--- config.mk ---
export PLATFORM = ihp-sg13g2
export DESIGN_NAME = ex_stage_flat
export DESIGN_NICKNAME = d
export VERILOG_FILES = /design/src/rtl/ex_stage_pkg.sv /design/src/rtl/ex_stage_if.sv /design/src/rtl/ex_stage_iter_multiplier.sv /design/src/rtl/ex_stage.sv /design/src/flat_wrapper.sv
export SDC_FILE = /design/constraint.sdc
export NUM_CORES = 1
export LEC_CHECK = 0
export BUFFER_PORTS_ARGS = -buffer_cell sg13g2_buf_2
export CAP_MARGIN = 30
export CORE_MARGIN = 25
export CORE_UTILIZATION = 35
export DETAILED_ROUTE_END_ITERATION = 8
export PLACE_DENSITY = 0.57
export SETUP_SLACK_MARGIN = 0.5
export SYNTH_ARGS = -nofsm -noshare
export SYNTH_HDL_FRONTEND = slang
export SYNTH_SLANG_ARGS = --single-unit
--- constraint.sdc ---
create_clock -name clk_1 -period 3.85 [get_ports clk_1]
set_input_delay 0.1925 -clock clk_1 [delete_from_list [all_inputs] [get_ports clk_1]]
set_output_delay 0.1925 -clock clk_1 [all_outputs]
set_load 0.01 [all_outputs]
--- src/rtl/ex_stage_pkg.sv ---
// ex_pkg: shared encodings for the MIPS execute stage.
//   - alu_op encodings driven by the decoder
//   - funct codes decoded when alu_op selects R-type
//   - mul_state_t: iterative multiplier FSM states
//   - ex_mem_t: contents of the EX/MEM pipeline register
package ex_pkg;

    localparam logic [1:0] ALU_ADD   = 2'b00;
    localparam logic [1:0] ALU_SUB   = 2'b01;
    localparam logic [1:0] ALU_FUNCT = 2'b10;
    localparam logic [1:0] ALU_RSVD  = 2'b11;

    localparam logic [5:0] FUNCT_ADD  = 6'h20;
    localparam logic [5:0] FUNCT_SUB  = 6'h22;
    localparam logic [5:0] FUNCT_AND  = 6'h24;
    localparam logic [5:0] FUNCT_OR   = 6'h25;
    localparam logic [5:0] FUNCT_SLT  = 6'h2A;
    localparam logic [5:0] FUNCT_MULT = 6'h18;

    typedef enum logic [1:0] {
        MUL_IDLE = 2'd0,
        MUL_BUSY = 2'd1,
        MUL_DONE = 2'd2
    } mul_state_t;

    typedef struct packed {
        logic [1:0]  control_wb;
        logic        branch;
        logic        mem_read;
        logic        mem_write;
        logic [31:0] branch_target;
        logic        alu_zero;
        logic [31:0] alu_result;
        logic [31:0] write_data;
        logic [4:0]  write_reg;
    } ex_mem_t;

endpackage

--- src/rtl/ex_stage_if.sv ---
// ex_stage_if: ID/EX operands and controls into the execute stage, EX/MEM
// register outputs, the flush request from the memory stage and the stall
// back to the front end.
//   master: the surrounding pipeline (drives ID/EX + flush, sees EX/MEM + stall)
//   slave : ex_stage
interface ex_stage_if;
    logic [1:0]  control_wb;
    logic        branch;
    logic        mem_read;
    logic        mem_write;
    logic        alu_src;
    logic [1:0]  alu_op;
    logic        reg_dst;
    logic [31:0] pc_plus4;
    logic [31:0] read_data1;
    logic [31:0] read_data2;
    logic [31:0] sign_ext_imm;
    logic [4:0]  rt;
    logic [4:0]  rd;
    logic        flush;

    logic [1:0]  control_wb_out;
    logic        branch_out;
    logic        mem_read_out;
    logic        mem_write_out;
    logic [31:0] branch_target;
    logic        alu_zero;
    logic [31:0] alu_result;
    logic [31:0] write_data;
    logic [4:0]  write_reg;
    logic        stall;

    modport master (
        output control_wb, branch, mem_read, mem_write, alu_src, alu_op, reg_dst,
               pc_plus4, read_data1, read_data2, sign_ext_imm, rt, rd, flush,
        input  control_wb_out, branch_out, mem_read_out, mem_write_out,
               branch_target, alu_zero, alu_result, write_data, write_reg, stall
    );

    modport slave (
        input  control_wb, branch, mem_read, mem_write, alu_src, alu_op, reg_dst,
               pc_plus4, read_data1, read_data2, sign_ext_imm, rt, rd, flush,
        output control_wb_out, branch_out, mem_read_out, mem_write_out,
               branch_target, alu_zero, alu_result, write_data, write_reg, stall
    );
endinterface

--- src/rtl/ex_stage_iter_multiplier.sv ---
// iter_multiplier: 32-cycle shift-add multiplier, low 32 bits of a*b.
//   clk_1, rst_1 : clock, async active-low reset
//   start        : mul present in EX (sampled only in IDLE)
//   abort        : squash from the memory stage; returns to IDLE from any state
//   a, b         : multiplicand / multiplier
//   busy         : high for the 32 iteration cycles
//   done         : high for the single cycle the product is valid
//   product      : accumulator
module iter_multiplier
    import ex_pkg::*;
(
    input  logic        clk_1,
    input  logic        rst_1,
    input  logic        start,
    input  logic        abort,
    input  logic [31:0] a,
    input  logic [31:0] b,
    output logic        busy,
    output logic        done,
    output logic [31:0] product
);

    mul_state_t  state;
    logic [31:0] mcand;
    logic [31:0] mplier;
    logic [31:0] acc;
    logic [4:0]  count;

    assign product = acc;

    always_ff @(posedge clk_1 or negedge rst_1) begin
        if (!rst_1) begin
            state  <= MUL_IDLE;
            mcand  <= '0;
            mplier <= '0;
            acc    <= '0;
            count  <= '0;
            busy   <= 1'b0;
            done   <= 1'b0;
        end else if (abort) begin
            state <= MUL_IDLE;
            count <= '0;
            busy  <= 1'b0;
            done  <= 1'b0;
        end else begin
            case (state)
                MUL_IDLE: begin
                    if (start) begin
                        mcand  <= a;
                        mplier <= b;
                        acc    <= '0;
                        count  <= '0;
                        busy   <= 1'b1;
                        state  <= MUL_BUSY;
                    end
                end
                MUL_BUSY: begin
                    if (mplier[0])
                        acc <= acc + mcand;
                    // Only the low 32 product bits are kept, so bits shifted
                    // out of the multiplicand can be dropped.
                    mcand  <= mcand << 1;
                    mplier <= mplier >> 1;
                    count  <= count + 5'd1;
                    if (count == 5'd31) begin
                        busy  <= 1'b0;
                        done  <= 1'b1;
                        state <= MUL_DONE;
                    end
                end
                MUL_DONE: begin
                    done  <= 1'b0;
                    state <= MUL_IDLE;
                end
                default: begin
                    busy  <= 1'b0;
                    done  <= 1'b0;
                    state <= MUL_IDLE;
                end
            endcase
        end
    end

endmodule

--- src/rtl/ex_stage.sv ---
// ex_stage: MIPS execute stage. ALU, operand/destination muxes, branch
// target adder and the EX/MEM pipeline register. MULT runs on the
// iterative multiplier and stalls the front end while it works.
//   clk_1 : pipeline clock, rising edge
//   rst_1 : asynchronous active-low reset
//   pipe  : ex_stage_if.slave (ID/EX in, EX/MEM out, flush in, stall out)
module ex_stage
    import ex_pkg::*;
(
    input  logic        clk_1,
    input  logic        rst_1,
    ex_stage_if.slave   pipe
);

    logic [31:0] op_a;
    logic [31:0] op_b;
    logic [5:0]  funct;
    logic        mul_detect;
    logic        mul_busy;
    logic        mul_done;
    logic        mul_idle;
    logic [31:0] mul_product;
    logic [31:0] alu_out;
    ex_mem_t     ex_mem_d;
    ex_mem_t     ex_mem_q;

    assign op_a       = pipe.read_data1;
    assign op_b       = pipe.alu_src ? pipe.sign_ext_imm : pipe.read_data2;
    assign funct      = pipe.sign_ext_imm[5:0];
    assign mul_detect = (pipe.alu_op == ALU_FUNCT) && (funct == FUNCT_MULT);
    assign mul_idle   = !mul_busy && !mul_done;

    iter_multiplier u_mul (
        .clk_1   (clk_1),
        .rst_1   (rst_1),
        .start   (mul_detect),
        .abort   (pipe.flush),
        .a       (op_a),
        .b       (op_b),
        .busy    (mul_busy),
        .done    (mul_done),
        .product (mul_product)
    );

    // A flush in the detect cycle keeps the multiplier idle, so no stall then.
    // The rst_1 gate keeps stall low while a held mul sits in EX during reset.
    assign pipe.stall = rst_1 && ((mul_idle && mul_detect && !pipe.flush) || mul_busy);

    always_comb begin
        alu_out = '0;
        case (pipe.alu_op)
            ALU_ADD: alu_out = op_a + op_b;
            ALU_SUB: alu_out = op_a - op_b;
            ALU_FUNCT: begin
                case (funct)
                    FUNCT_ADD:  alu_out = op_a + op_b;
                    FUNCT_SUB:  alu_out = op_a - op_b;
                    FUNCT_AND:  alu_out = op_a & op_b;
                    FUNCT_OR:   alu_out = op_a | op_b;
                    FUNCT_SLT:  alu_out = {31'b0, $signed(op_a) < $signed(op_b)};
                    // Only reaches EX/MEM in the DONE cycle; stalls bubble it otherwise.
                    FUNCT_MULT: alu_out = mul_product;
                    default:    alu_out = '0;
                endcase
            end
            default: alu_out = '0;
        endcase
    end

    always_comb begin
        ex_mem_d               = '0;
        ex_mem_d.control_wb    = pipe.control_wb;
        ex_mem_d.branch        = pipe.branch;
        ex_mem_d.mem_read      = pipe.mem_read;
        ex_mem_d.mem_write     = pipe.mem_write;
        ex_mem_d.branch_target = pipe.pc_plus4 + (pipe.sign_ext_imm << 2);
        ex_mem_d.alu_zero      = (alu_out == 32'd0);
        ex_mem_d.alu_result    = alu_out;
        ex_mem_d.write_data    = pipe.read_data2;
        ex_mem_d.write_reg     = pipe.reg_dst ? pipe.rd : pipe.rt;
    end

    // Stall and flush both insert an all-zero bubble.
    always_ff @(posedge clk_1 or negedge rst_1) begin
        if (!rst_1)
            ex_mem_q <= '0;
        else if (pipe.flush || pipe.stall)
            ex_mem_q <= '0;
        else
            ex_mem_q <= ex_mem_d;
    end

    assign pipe.control_wb_out = ex_mem_q.control_wb;
    assign pipe.branch_out     = ex_mem_q.branch;
    assign pipe.mem_read_out   = ex_mem_q.mem_read;
    assign pipe.mem_write_out  = ex_mem_q.mem_write;
    assign pipe.branch_target  = ex_mem_q.branch_target;
    assign pipe.alu_zero       = ex_mem_q.alu_zero;
    assign pipe.alu_result     = ex_mem_q.alu_result;
    assign pipe.write_data     = ex_mem_q.write_data;
    assign pipe.write_reg      = ex_mem_q.write_reg;

endmodule

--- src/flat_wrapper.sv ---
// flat-port wrapper written by rule: the top's interface ports become plain ports
module ex_stage_flat import ex_pkg::*;
  (clk_1, rst_1, pipe_control_wb, pipe_branch, pipe_mem_read, pipe_mem_write, pipe_alu_src, pipe_alu_op, pipe_reg_dst, pipe_pc_plus4, pipe_read_data1, pipe_read_data2, pipe_sign_ext_imm, pipe_rt, pipe_rd, pipe_flush, pipe_control_wb_out, pipe_branch_out, pipe_mem_read_out, pipe_mem_write_out, pipe_branch_target, pipe_alu_zero, pipe_alu_result, pipe_write_data, pipe_write_reg, pipe_stall);
  ex_stage_if pipe_i ();
  input  logic clk_1;
  input  logic rst_1;
  input wire logic [$bits(pipe_i.control_wb)-1:0] pipe_control_wb;
  input wire logic [$bits(pipe_i.branch)-1:0] pipe_branch;
  input wire logic [$bits(pipe_i.mem_read)-1:0] pipe_mem_read;
  input wire logic [$bits(pipe_i.mem_write)-1:0] pipe_mem_write;
  input wire logic [$bits(pipe_i.alu_src)-1:0] pipe_alu_src;
  input wire logic [$bits(pipe_i.alu_op)-1:0] pipe_alu_op;
  input wire logic [$bits(pipe_i.reg_dst)-1:0] pipe_reg_dst;
  input wire logic [$bits(pipe_i.pc_plus4)-1:0] pipe_pc_plus4;
  input wire logic [$bits(pipe_i.read_data1)-1:0] pipe_read_data1;
  input wire logic [$bits(pipe_i.read_data2)-1:0] pipe_read_data2;
  input wire logic [$bits(pipe_i.sign_ext_imm)-1:0] pipe_sign_ext_imm;
  input wire logic [$bits(pipe_i.rt)-1:0] pipe_rt;
  input wire logic [$bits(pipe_i.rd)-1:0] pipe_rd;
  input wire logic [$bits(pipe_i.flush)-1:0] pipe_flush;
  output wire logic [$bits(pipe_i.control_wb_out)-1:0] pipe_control_wb_out;
  output wire logic [$bits(pipe_i.branch_out)-1:0] pipe_branch_out;
  output wire logic [$bits(pipe_i.mem_read_out)-1:0] pipe_mem_read_out;
  output wire logic [$bits(pipe_i.mem_write_out)-1:0] pipe_mem_write_out;
  output wire logic [$bits(pipe_i.branch_target)-1:0] pipe_branch_target;
  output wire logic [$bits(pipe_i.alu_zero)-1:0] pipe_alu_zero;
  output wire logic [$bits(pipe_i.alu_result)-1:0] pipe_alu_result;
  output wire logic [$bits(pipe_i.write_data)-1:0] pipe_write_data;
  output wire logic [$bits(pipe_i.write_reg)-1:0] pipe_write_reg;
  output wire logic [$bits(pipe_i.stall)-1:0] pipe_stall;
  assign pipe_i.control_wb = pipe_control_wb;
  assign pipe_i.branch = pipe_branch;
  assign pipe_i.mem_read = pipe_mem_read;
  assign pipe_i.mem_write = pipe_mem_write;
  assign pipe_i.alu_src = pipe_alu_src;
  assign pipe_i.alu_op = pipe_alu_op;
  assign pipe_i.reg_dst = pipe_reg_dst;
  assign pipe_i.pc_plus4 = pipe_pc_plus4;
  assign pipe_i.read_data1 = pipe_read_data1;
  assign pipe_i.read_data2 = pipe_read_data2;
  assign pipe_i.sign_ext_imm = pipe_sign_ext_imm;
  assign pipe_i.rt = pipe_rt;
  assign pipe_i.rd = pipe_rd;
  assign pipe_i.flush = pipe_flush;
  assign pipe_control_wb_out = pipe_i.control_wb_out;
  assign pipe_branch_out = pipe_i.branch_out;
  assign pipe_mem_read_out = pipe_i.mem_read_out;
  assign pipe_mem_write_out = pipe_i.mem_write_out;
  assign pipe_branch_target = pipe_i.branch_target;
  assign pipe_alu_zero = pipe_i.alu_zero;
  assign pipe_alu_result = pipe_i.alu_result;
  assign pipe_write_data = pipe_i.write_data;
  assign pipe_write_reg = pipe_i.write_reg;
  assign pipe_stall = pipe_i.stall;
  ex_stage u_core (.clk_1(clk_1), .rst_1(rst_1), .pipe(pipe_i));
endmodule
Word-level counts from Yosys, hierarchy flattened
Cells that the tools add are included.
{ "classes": {"add_sub_neg": 5, "n_lt_le_gt_ge": 1, "eq_ne": 17, "n_mux": 26, "bitwise": 3, "n_reduce_logical": 21} }
{ "ops": {"columns": ["cell", "count"], "rows": [
  ["one-hot mux 32 bit (2 select lines)", 3],
  ["one-hot mux 32 bit (6 select lines)", 1],
  ["2-to-1 mux 32 bit", 5],
  ["2-to-1 mux 107 bit", 1],
  ["adder 32 bit", 3],
  ["one-hot mux 32 bit (3 select lines)", 1],
  ["bitwise AND 32 bit", 1],
  ["zero test 32 bit", 1],
  ["less-than comparator 32 bit", 1],
  ["bitwise OR 32 bit", 1],
  ["subtractor 32 bit", 1],
  ["== test 6 bit, second input constant", 5],
  ["2-to-1 mux 5 bit", 3],
  ["one-hot mux 5 bit (2 select lines)", 1],
  ["== test 6 x 5 -> 1 bit, second input constant", 1],
  ["2-to-1 mux 2 bit", 3],
  ["!= test 2 bit, second input constant", 3],
  ["AND reduction 2 bit", 3],
  ["AND reduction 3 bit", 2],
  ["adder 5 x 1 -> 5 bit, second input constant", 1],
  ["== test 5 bit, second input constant", 1],
  ["logical AND 1 bit", 5],
  ["2-to-1 mux 1 bit", 5],
  ["== test 2 x 1 -> 1 bit, second input constant", 2],
  ["other kinds (14)", 19]
]} }
{ "word_totals": {"regBits": 212, "wordCells": 89} }

Longest topological paths before layout
Gate-level depths: netlist of the first run.
{ "logic_depth": {"ltp_word": 8, "ltp_mapped": 24, "depth_no_buf": 17} }

By module
A second synthesis of the first run with hierarchy kept.
{ "hier_totals": {"hier_cells": 2251, "area_unflattened_um2": 29786.8} }
{ "modules_own_cells": {"columns": ["module", "n_inst", "cells_per_inst", "area_each_um2"], "rows": [
  ["ex_stage", 1, 1439, 18029.8],
  ["iter_multiplier", 1, 812, 11757.0]
]} }

Least setup slack after synthesis of the first run
No wires, ideal clock.
{ "synth_timing": {"path_kind": "input to register", "start": "input port pipe_alu_src", "end": "register u_core.ex_mem_q, in the netlist u_core.pipe.alu_zero", "arrival_time_ns": 2.665, "slack_ns": 1.048, "path_stages": 22, "n_path_buf": 5, "path_cell_list": "buf_16 mux2_2 buf_8 a22oi_1 o21ai_1 nand3_1 buf_8 a22oi_1 o21ai_1 nand3_1 buf_4 a221oi_1 a221oi_1 or3_1 buf_4 a221oi_1 nor3_2 xnor2_1 a221oi_1 and4_1 nand4_1 nor4_2"} }
{ "synth_between": {"elab_chain_cells": 6, "elab_cells_between_ends": 10, "classes_between": "add/sub: 2; order compare: 1; mux: 4; bitwise: 2; reduce/logical: 1"} }
{ "synth_rtl": {"columns": ["element", "line", "text"], "rows": [
  ["start: declaration", "flat_wrapper.sv:11", "input wire logic [$bits(pipe_i.alu_src)-1:0] pipe_alu_src;"],
  ["2-to-1 mux 32 bit (*)", "ex_stage.sv:28", "assign op_b = pipe.alu_src ? pipe.sign_ext_imm : pipe.read_data2;"],
  ["subtractor 32 bit, or another cell as far along", "ex_stage.sv:53, ex_stage.sv:57", null],
  ["one-hot mux 32 bit (6 select lines)", "ex_stage.sv:55", "case (funct)"],
  ["one-hot mux 32 bit (3 select lines) (*)", "ex_stage.sv:51", "case (pipe.alu_op)"],
  ["zero test 32 bit (*)", "ex_stage.sv:77", "ex_mem_d.alu_zero = (alu_out == 32'd0);"],
  ["2-to-1 mux 107 bit (*)", "ex_stage.sv:87", "else if (pipe.flush || pipe.stall)"],
  ["end signal: assignment", "ex_stage.sv:90", "ex_mem_q <= ex_mem_d;"],
  ["end: declaration", "ex_stage.sv:25", "ex_mem_t ex_mem_q;"]
]} }
Mark *: on every way between the ends. The rest lies on a longest branch, timed or not.
A chain may end at the register's enable or synchronous reset.

Worst setup path after layout of the first run
Same ends and word-level chain as after synthesis.

==> results of run 1 <==
[report_power, final]
| part | internal [W] | total (W) | switching [W] |
|---|---|---|---|
| combinational | 0.000629 | 0.00159 | 0.000958 |
| clock | 0.00125 | 0.00194 | 0.000684 |
| sequential | 0.00356 | 0.00382 | 0.000254 |
| total | 0.00544 | 0.00734 | 0.00190 |
[worst max path at each step]
| stage | to | depth (start not counted) |
|---|---|---|
| 3_5_place_dp | u_core.pipe.alu_zero | 19 |
| 2_1_floorplan | u_core.pipe.alu_zero | 22 |
| 6_report | u_core.pipe.alu_zero | 22 |
| 5_1_grt | u_core.pipe.alu_zero | 22 |
| 3_3_place_gp | u_core.pipe.alu_zero | 20 |
| 4_1_cts | u_core.pipe.alu_zero | 19 |
[cells in the final DEF (no fill, tap or decap), types with 2 or more instances in the layout]
cell type  instances
a21o_1            71
a21oi_1          202
a21oi_2            4
a221oi_1          48
a22oi_1           57
and2_1            98
and3_1            19
and4_1            13
buf_1            173
buf_16            33
buf_2            265
buf_4              2
dfrbpq_1         212
inv_1             75
mux2_1            24
nand2_1          257
nand2_2            3
nand2b_1          30
nand3_1           56
nand3b_1          10
nand4_1           20
nor2_1           270
nor2_2             4
nor2b_1           47
nor3_1            37
nor4_1             7
o21ai_1          248
or2_1             29
or3_1             15
or4_1              5
xnor2_1           83
xor2_1            45
[cell type report]
class / count / area [um^2] / area share, %
clock inverters: 1 / 10.9 / 0.0336
flip-flops and latches: 212 / 10400 / 32.0
inverters: 75 / 408 / 1.26
clock buffers: 33 / 1500 / 4.62
repair buffers: 440 / 3690 / 11.4
multi-input cells: 1705 / 16400 / 50.7
[metal layers]
metal / vias to the layer above / share of wire [%] / global-route usage [%] / routed length (um)
Metal1: 8148 / - / - / -
Metal4: 6 / 4.3 / 0.178 / 3270
Metal3: 437 / 47 / 14.1 / 36000
Metal2: 7234 / 48 / 19.0 / 36700
Metal5: - / 0.043 / 0 / 33
[logic make-up after synthesis]
family          count (synthesis)  share of synthesized area [%]
simple gates                  922                           26.1
buf+inv                       373                           9.81
flops                         212                           35.0
compound gates                630                           21.4
mux                            25                           1.53
xor+xnor                      128                           6.25
[per-stage QoR]
stage / worst slack (ps) / hold WS, ps
after floorplan: 1050 / 262
after CTS: 528 / 24.7
final: 594 / 80.5
after global placement: 319 / 273
after global routing: 402 / 22.1
after detailed placement: 236 / 278
[timing repair]
item | 4_1_cts | 5_1_grt
setup buffers | 0 | 17
resized for setup | 0 | 2
setup endpoints to repair | 0 | 5
==> results by group, run 1 <==
Synth
  – Seq/Total Area, Yosys: between 30% and 40%
  – Mapped Cells: about 2,300
  – Mean Syn Cell Area: 13.0 um^2
  – Top_reg_cell synth: dfrbpq_1
  – Synth area leader: dfrbpq_1
  – Most common cell in the synthesized netlist: nor2_1
  – Post-synth top cells: nor2_1 (270), nand2_1 (258), buf_1 (249)
  – Yosys reg bits: roughly 210
  – Share of the synthesized area in the top cell type: a little over a third
  – Synthesized area: 29,700 um^2
  – Post-synthesis cell type count: 36
  – Largest cells by area after synthesis: dfrbpq_1 (35%), o21ai_1 (7.6%), nor2_1 (6.6%), nand2_1 (6.3%), a21oi_1 (6.2%)
  – Post-synthesis net count: 2,440
  – Yosys Warn Count: 1

Power and ir drop
  – Worst vdd ir: 0.00647 V
  – Final Power: 0.00734 W
  – Cell Pwr Density: approximately 230 nW/um^2
  – Leakage: approximately 3300 nW

STA
  – Final Hold Vio Count: 0
  – RSZ-0062 raised after global routing: yes
  – Max-slew headroom: about four fifths
  – Slew Viols, Final: 0
  – Slew @ Worst Pin: 521 ps
  – Final setup skew: 8.27 ps
  – Max-fanout violation count: 0
  – Crit path time final: 3260 ps
  – Fmax: 0.307 GHz
  – # setup viols final: 0
  – Tcrit/Tclk final: 84.6%
  – Setup TNS: 0 ps

Route
  – Vias: 15,800
  – WL/cell: about 30 um
  – Routed WL: approximately 76,000 um
  – Residual DRC: 0
  – Via/cell ratio: 6.42
  – Pre-antenna DRT Iters: 5
  – DR iter-0 viols: slightly above 900
  – ANT nets after route: 0

Clocking
  – Total CTS buffers: 32
  – CTS tree: done
  – H-tree levels: 2
  – # clock sinks: 212
  – CTS Root Cell: buf_16
  – Clk buf depth: 3
  – Worst-skew pair later-pin latency: about 260 ps
  – Clock slew seen by the registers of the worst setup and hold paths: ~20 ps
  – # hold bufs at CTS: 0

Worst hold path
  – WHS Endpoint: u_core.pipe.control_wb_out[1]
  – Hold Crit Depth: 2
  – HP Class: in2reg
  – Hold Startpoint: pipe_control_wb[1]

Cells and area
  – Non-Filler Instances: 2,466
  – Final #Nets: 2,616
  – Share of cells above drive strength 1: 12.8%
  – Fill count: 5,414
  – Core Util, Final: ~39%
  – Diodes inserted: 0
  – Area grow syn2layout: 9.09%
  – Final instance area: 32,400 um^2

Floorplanning
  – Initial Util: 35.6%
  – Die W: 341 um
  – Rows: 76
  – Tapcells: 0
  – Core ar.: 83,600 um^2
  – Die ar.: roughly 120,000 um^2
  – Ports: approximately 260
  – Die Height: 341 um

Worst setup path
  – Reg2Reg Depth: 18
  – Crit-path cells: buf_2 -> buf_2 -> buf_2 -> buf_1 -> buf_1 -> a21o_1 -> nand2_1 -> nand2_1 -> nand3_1 -> a21o_1 -> nor3_1 -> a221oi_1 -> buf_2 -> a221oi_1 -> or3_1 -> a221oi_1 -> nor3_2 -> xnor2_1 -> a221oi_1 -> and4_1 -> nand4_1 -> nor4_2
  – Critical R2R Capture: u_core.u_mul.product[31]
  – CP arrival: between 3000 and 4000 ps
  – Crit path largest cell delay: 200 ps
  – Critical Path Sink Type: flop
  – Startpoint Class: input pin
  – Critical path startpoint: pipe_alu_src
  – CP Data Required Time: just under 4000 ps
  – Critical path peak fanout: 8
  – FF-to-FF Start: u_core.u_mul.product[2]
  – Minimum setup slack among reg-to-reg paths: 790 ps
  – CP Class: in2reg
  – Worst path bufs/invs: 6
  – Family with the most delay on the worst path: simple AND/OR/NAND/NOR gates
  – Slowest CP cell: nor3_2

Placed design
  – Placed Instances: 2,415
  – PortBufs: 257
  – HPWL after DPL: around 63,000 um
  – Routability cong.: 0.557
  – Placed inst area: 30,800 um^2

Global route
  – Global route total overflow: 0
  – Antenna violations before repair: 0
  – Gr usage total: 8.22%
  – Vias in the first global route: 15,600
  – Largest net degree at the start of global routing: 9
  – First-pass GRT wire length: 112,000 um

Run
  – MaxCap Viol Count: 0

Outcome
  – Status: finished, final reports clean
Power figures use the tool's default switching activity.
==> run 2: changes to the inputs <==
Clock period 3.85 ns to 3.05 ns, I/O delays scaled along.
==> run 2 against run 1 <==
Net effect: worst hold slack worse by 24 ps; final cell count is 13% higher; wire length is 5.6% higher; power is 31% higher; worst setup slack worse by 430 ps; global-route usage is 0.45 points higher; register-to-register slack worse by 630 ps; highest routed layer unchanged; clock power is 27% higher; clock skew is 0.64 ps lower; critical path type is now reg2reg; sequential power is 26% higher; via count is 7.9% higher.
==> results by group, run 2 (synthesized netlist as in run 1, its figures left out) <==
Worst setup path
  – Critical R2R Capture: u_core.u_mul.product[17] (was u_core.u_mul.product[31])
  – Critical path peak fanout: 4 (was 8)
  – Reg2Reg Depth: 32 (was 18)
  – Startpoint Class: flop (was input pin)
  – Most Frequent Cell on Critical Path: buf_1
  – CP Class: reg2reg (was in2reg)
  – Crit path largest cell delay: 210 ps (was 200 ps)
  – CP Data Required Time: 3180 ps (was 3970 ps)
  – Critical Path Sink Type: flop (unchanged)
  – Minimum setup slack among reg-to-reg paths: 160 ps (was 790 ps)
  – FF-to-FF Start: u_core.u_mul.mcand[6] (was u_core.u_mul.product[2])
  – Slowest CP cell: dfrbpq_2 (was nor3_2)
  – CP arrival: 3020 ps (was 3380 ps)

STA
  – RSZ-0062 raised after global routing: yes (unchanged)
  – Final setup skew: 7.63 ps (was 8.27 ps)
  – Max-slew headroom: 80.1% (was 79.2%)
  – Slew Viols, Final: 0 (unchanged)
  – Slew @ Worst Pin: 499 ps (was 521 ps)
  – Max-fanout violation count: 0 (unchanged)
  – Crit path time final: 2890 ps
  – Tcrit/Tclk final: 94.6%
  – Final Hold Vio Count: 0 (unchanged)
  – # setup viols final: 0 (unchanged)
  – Fmax: 0.346 GHz

Global route
  – Gr usage total: 8.67% (was 8.22%)
  – First-pass GRT wire length: 119,000 um (was 112,000 um)
  – Vias in the first global route: 17,000 (was 15,600)
  – Global route total overflow: 0 (unchanged)
  – Largest net degree at the start of global routing: 9 (unchanged)
  – Antenna violations before repair: 0 (unchanged)

Floorplanning
  – Tapcells: 0 (unchanged)
  – Die ar.: 117,000 um^2 (unchanged)
  – Ports: 258 (unchanged)
  – Core ar.: 83,600 um^2 (unchanged)
  – Initial Util: 35.6% (unchanged)
  – Die Height: 341 um (unchanged)
  – Die W: 341 um (unchanged)
  – Rows: 76 (unchanged)

Clocking
  – CTS tree: done (unchanged)
  – Worst-skew pair later-pin latency: 260 ps (about the same)
  – Clock slew seen by the registers of the worst setup and hold paths: 20 ps (about the same)
  – H-tree levels: 2 (unchanged)
  – CTS Root Cell: buf_16 (unchanged)
  – # clock sinks: 212 (unchanged)
  – Clk buf depth: 3 (unchanged)
  – Total CTS buffers: 32 (unchanged)

Power and ir drop
  – Leakage: 3170 nW (was 3350 nW)
  – Final Power: 0.00958 W (was 0.00734 W)
  – Worst vdd ir: 0.00464 V (was 0.00647 V)
  – Cell Pwr Density: 268 nW/um^2 (was 226 nW/um^2)

Cells and area
  – Commonest non-fill, non-tap cell in the layout: buf_1 (was nor2_1)
  – Flip-flop and latch area: 10,400 um^2 (about the same)
  – Diodes inserted: 0 (unchanged)
  – Share of cells above drive strength 1: 14.8% (was 12.8%)
  – Non-Filler Instances: 2,788 (was 2,466)
  – Area of the multi-input gates: 16,600 um^2 (was 16,400 um^2)
  – Final #Nets: 2,938 (was 2,616)
  – Final instance area: 35,700 um^2 (was 32,400 um^2)
  – Area grow syn2layout: 20.2% (was 9.09%)
  – Fill count: 5,326 (was 5,414)
  – Most frequent cells in the layout: buf_1 (426), buf_2 (290), nor2_1 (264) (was nor2_1 (270), buf_2 (265), nand2_1 (257))

Outcome
  – Status: finished, final reports clean (unchanged)

Route
  – ANT nets after route: 0 (unchanged)
  – Pre-antenna DRT Iters: 5 (unchanged)
  – DR iter-0 viols: 1,107 (was 931)
  – Routed WL: 80,200 um (was 76,000 um)
  – Residual DRC: 0 (unchanged)
  – WL/cell: 28.8 um (was 30.8 um)
  – Vias: 17,100 (was 15,800)
  – Via/cell ratio: 6.13 (was 6.42)

Placed design
  – Placed Instances: 2,592 (was 2,415)
  – HPWL after DPL: 64,500 um (was 63,000 um)
  – Placed inst area: 32,200 um^2 (was 30,800 um^2)
  – Routability cong.: 0.550 (was 0.557)
  – PortBufs: 257 (unchanged)

Worst hold path
  – HP Class: in2reg (unchanged)
  – Hold Crit Depth: 2 (unchanged)
  – Hold Startpoint: pipe_read_data2[11] (was pipe_control_wb[1])
  – WHS Endpoint: u_core.pipe.write_data[11] (was u_core.pipe.control_wb_out[1])

Run
  – MaxCap Viol Count: 0 (unchanged)
## run 2: cell count changes in the layout (fill, tap and decap cells not counted), sizes merged
| cell | previous run | this run |
|---|---|---|
| dlygate4sd3 | 0 | 25 |
| buf | 473 | 770 |
## run 2: layout make-up
type | count | area share, %
Clock buffer | 33 | 4.19
Clock inverter | 1 | 0.0305
Inverter | 75 | 1.18
Multi-Input combinational cell | 1705 | 46.6
Sequential cell | 212 | 29.1
Timing Repair Buffer | 762 | 18.9
## run 2: power breakdown
group	internal, W	switching [W]	total [W]
combinational	0.000992	0.00133	0.00232
clock	0.00158	0.000882	0.00246
sequential	0.00451	0.000295	0.00480
## run 2: worst max-delay path: cells and delay by family, from the launching register on
kind	cells	cell delay [ps]
and+or+nand+nor	4	450
buffers and inverters	23	1600
AOI/OAI and AO/OA	5	500
DFF	1	210
## run 2: metrics by stage
stage / setup WS [ps] / hold slack, ps / utilization, % / TNS (ps)
6_report: 164 / 56.8 / 42.7 / 0
5_1_grt: -58.0 / 0.291 / 42.7 / -178
4_1_cts: 281 / 1.63 / 41.9 / 0
3_5_place_dp: -130 / 277 / 38.6 / -251
3_3_place_gp: -82.5 / 272 / 38.6 / -154
2_1_floorplan: 294 / 239 / - / 0
## run 2: what timing repair did
| item | CTS | global route |
|---|---|---|
| setup buffers | 98 | 39 |
| hold buffers | 21 | 4 |
| cloned | 0 | 0 |
| setup endpoints to repair | 19 | 32 |
| resized for setup | 46 | 51 |
| pin swaps | 81 | 88 |
| hold endpoints to repair | 21 | 4 |
## run 2: worst max-delay path by stage
stage	from	endpoint	slack (ps)	cells past startpoint
after floorplan	pipe_alu_src	u_core.pipe.alu_zero	290	22
after global placement	pipe_alu_src	u_core.pipe.alu_zero	-80	23
after detailed placement	pipe_alu_src	u_core.pipe.alu_zero	-130	19
after CTS	pipe_alu_src	u_core.pipe.alu_zero	280	22
after global routing	pipe_alu_src	u_core.pipe.alu_result[28]	-60	27
final	u_core.u_mul.mcand[6]	u_core.u_mul.product[17]	160	32
## run 2: routing by layer
| layer | global-route usage [%] | up-vias | wire length, um |
|---|---|---|---|
| Metal3 | 14.9 | 467 | 38100 |
| Metal1 | - | 8803 | - |
| Metal5 | 0 | - | 17 |
| Metal4 | 0.123 | 7 | 2640 |
| Metal2 | 20.1 | 7804 | 39500 |
==> run 3: changes to the inputs <==
Settings changed: SETUP_SLACK_MARGIN 0.5 to not set.
==> run 3 against run 2 <==
Net effect: global-route usage shrank 0.19 points; cell area shrank 4.0%; clock skew grew 2.7 ps; maximum frequency shrank 1.6%; critical path depth shrank 10; die area is the same; worst setup slack lost 48 ps; combinational power shrank 4%; largest power group unchanged.
==> results by group, run 3 (synthesized netlist as in run 1, its figures left out) <==
Outcome
  – Status: finished, final reports clean (unchanged)

Placed design
  – HPWL after DPL: 65,400 um (was 64,500 um)
  – Routability cong.: 0.558 (was 0.550)
  – Placed inst area: 32,300 um^2 (was 32,200 um^2)
  – PortBufs: 257 (unchanged)

Cells and area
  – Diodes inserted: 0 (unchanged)
  – Final instance area: 34,300 um^2 (was 35,700 um^2)
  – Area grow syn2layout: 15.3% (was 20.2%)
  – Area of the multi-input gates: 16,500 um^2 (was 16,600 um^2)
  – Share of cells above drive strength 1: 12.9% (was 14.8%)
  – Final #Nets: 2,834 (was 2,938)
  – Commonest non-fill, non-tap cell in the layout: buf_1 (unchanged)
  – Most frequent cells in the layout: buf_1 (362), buf_2 (275), nor2_1 (268) (was buf_1 (426), buf_2 (290), nor2_1 (264))
  – Fill count: 5,379 (was 5,326)
  – Flip-flop and latch area: 10,400 um^2 (about the same)

Global route
  – Largest net degree at the start of global routing: 9 (unchanged)
  – First-pass GRT wire length: 116,000 um (was 119,000 um)
  – Gr usage total: 8.48% (was 8.67%)
  – Antenna violations before repair: 0 (unchanged)
  – Vias in the first global route: 16,400 (was 17,000)
  – Global route total overflow: 0 (unchanged)

Worst hold path
  – HP Class: in2reg (unchanged)
  – Hold Crit Depth: 2 (unchanged)

Worst setup path
  – CP Data Required Time: 3170 ps (was 3180 ps)
  – Startpoint Class: input pin (was flop)
  – Minimum setup slack among reg-to-reg paths: 160 ps (about the same)
  – Slowest CP cell: or3_1 (was dfrbpq_2)
  – Reg2Reg Depth: 27 (was 32)
  – CP Class: in2reg (was reg2reg)
  – Critical path peak fanout: 8 (was 4)
  – CP arrival: 3060 ps (was 3020 ps)
  – Family with the most delay on the worst path: simple AND/OR/NAND/NOR gates (was buffers and inverters)
  – Crit path largest cell delay: 230 ps (was 210 ps)
  – Critical Path Sink Type: flop (unchanged)
  – Crit-path cells: buf_4 -> buf_8 -> mux2_2 -> buf_1 -> nor2_2 -> nor2_1 -> a21oi_2 -> a22oi_1 -> o21ai_1 -> nand3_1 -> buf_8 -> a221oi_1 -> buf_2 -> a221oi_1 -> or3_1 -> a221oi_1 -> nor3_2 -> xnor2_1 -> a221oi_1 -> and4_1 -> nand4_1 -> nor4_2
  – Most Frequent Cell on Critical Path: a221oi_1 (was buf_1)
  – CP Depth: 22 (was 32)
  – Worst path bufs/invs: 5 (was 23)

Route
  – Highest routed metal layer: Metal5 (unchanged)
  – Metal4 routed WL: 2510 um (was 2640 um)
  – WL/cell: 29.2 um (was 28.8 um)
  – Vias: 16,700 (was 17,100)
  – Routed WL: 78,300 um (was 80,200 um)
  – Via/cell ratio: 6.22 (was 6.13)
  – Pre-antenna DRT Iters: 5 (unchanged)
  – ANT nets after route: 0 (unchanged)
  – Metal3 Routed Length: 37,200 um (was 38,100 um)
  – Residual DRC: 0 (unchanged)
  – DR iter-0 viols: 1,081 (was 1,107)
  – Wire length on Metal2: 38,600 um (was 39,500 um)

STA
  – RSZ-0062 raised after global routing: yes (unchanged)
  – Slew @ Worst Pin: 407 ps (was 499 ps)
  – Max-fanout violation count: 0 (unchanged)
  – Final Hold Vio Count: 0 (unchanged)
  – Final setup skew: 10.3 ps (was 7.63 ps)
  – Crit path time final: 2930 ps (was 2890 ps)
  – Slew Viols, Final: 0 (unchanged)
  – Fmax: 0.341 GHz (was 0.346 GHz)
  – Tcrit/Tclk final: 96.2% (was 94.6%)
  – Setup TNS: 0 ps (unchanged)
  – Max-slew headroom: 83.8% (was 80.1%)
  – # setup viols final: 0 (unchanged)

Clocking
  – Worst-skew pair later-pin latency: 260 ps (about the same)
  – H-tree levels: 2 (unchanged)
  – CTS tree: done (unchanged)
  – Clock slew seen by the registers of the worst setup and hold paths: 30 ps (was 20 ps)
  – # clock sinks: 212 (unchanged)
  – Clk buf depth: 3 (unchanged)
  – Total CTS buffers: 32 (unchanged)
  – CTS Root Cell: buf_16 (unchanged)

Floorplanning
  – Core ar.: 83,600 um^2 (unchanged)
  – Initial Util: 35.6% (unchanged)
  – Die ar.: 117,000 um^2 (unchanged)
  – Die W: 341 um (unchanged)
  – Ports: 258 (unchanged)
  – Rows: 76 (unchanged)
  – Die Height: 341 um (unchanged)
  – Tapcells: 0 (unchanged)

Power and ir drop
  – Cell Pwr Density: 277 nW/um^2 (was 268 nW/um^2)
  – Worst vdd ir: 0.00465 V (was 0.00464 V)
  – Leakage: 3240 nW (was 3170 nW)
  – Final Power: 0.00948 W (was 0.00958 W)

Run
  – MaxCap Viol Count: 0 (unchanged)
==> run 3: cell type report <==
cell class / instances / area share, %
inverter: 75 / 1.19
timing repair buffer: 658 / 16.1
multi-input combinational: 1705 / 48.0
clock buffer: 33 / 4.37
clock inverter: 1 / 0.0318
sequential: 212 / 30.3
==> run 3: path summary, 6_finish.rpt <==
| check | from | end |
|---|---|---|
| hold reg to reg | u_core.u_mul.count[3] | u_core.u_mul.count[3] |
| setup reg to reg | u_core.u_mul.mcand[6] | u_core.u_mul.product[19] |
| setup / recovery | pipe_alu_src | u_core.pipe.alu_zero |
| max in group asynchronous | rst_1 | u_core.pipe.branch_out |
| min in group asynchronous | rst_1 | u_core.u_mul.count[0] |
| hold / removal | pipe_flush | u_core.u_mul.busy |
==> run 3: power by group <==
| part | internal (W) | switching, W |
|---|---|---|
| sequential | 0.00450 | 0.000303 |
| combinational | 0.000932 | 0.00129 |
| clock | 0.00158 | 0.000869 |
| total | 0.00701 | 0.00246 |
==> run 3: layer usage <==
layer | track usage [%] | vias to the layer above
Metal5 | 0 | -
Metal4 | 0.0907 | 5
Metal3 | 14.6 | 425
Metal2 | 19.7 | 7661
Metal1 | - | 8597
==> run 3: through the flow <==
| stage | worst slack (ps) | hold slack, ps | util [%] | cells |
|---|---|---|---|---|
| after floorplan | 288 | 239 | - | 2290 |
| after global placement | -88.1 | 274 | 38.6 | 2608 |
| after detailed placement | -160 | 277 | 38.6 | 2608 |
| after CTS | 65.0 | 1.09 | 40.5 | 2648 |
| after global routing | -103 | -0.454 | 41.0 | 2684 |
| final | 115 | 53.5 | 41.0 | 2684 |
==> run 3: what timing repair did <==
action                                  CTS  global route
hold buffers                              6             8
setup buffers                             0            28
resized for setup                         0            23
endpoints found under the setup margin    0             6
endpoints found under the hold margin     6             8
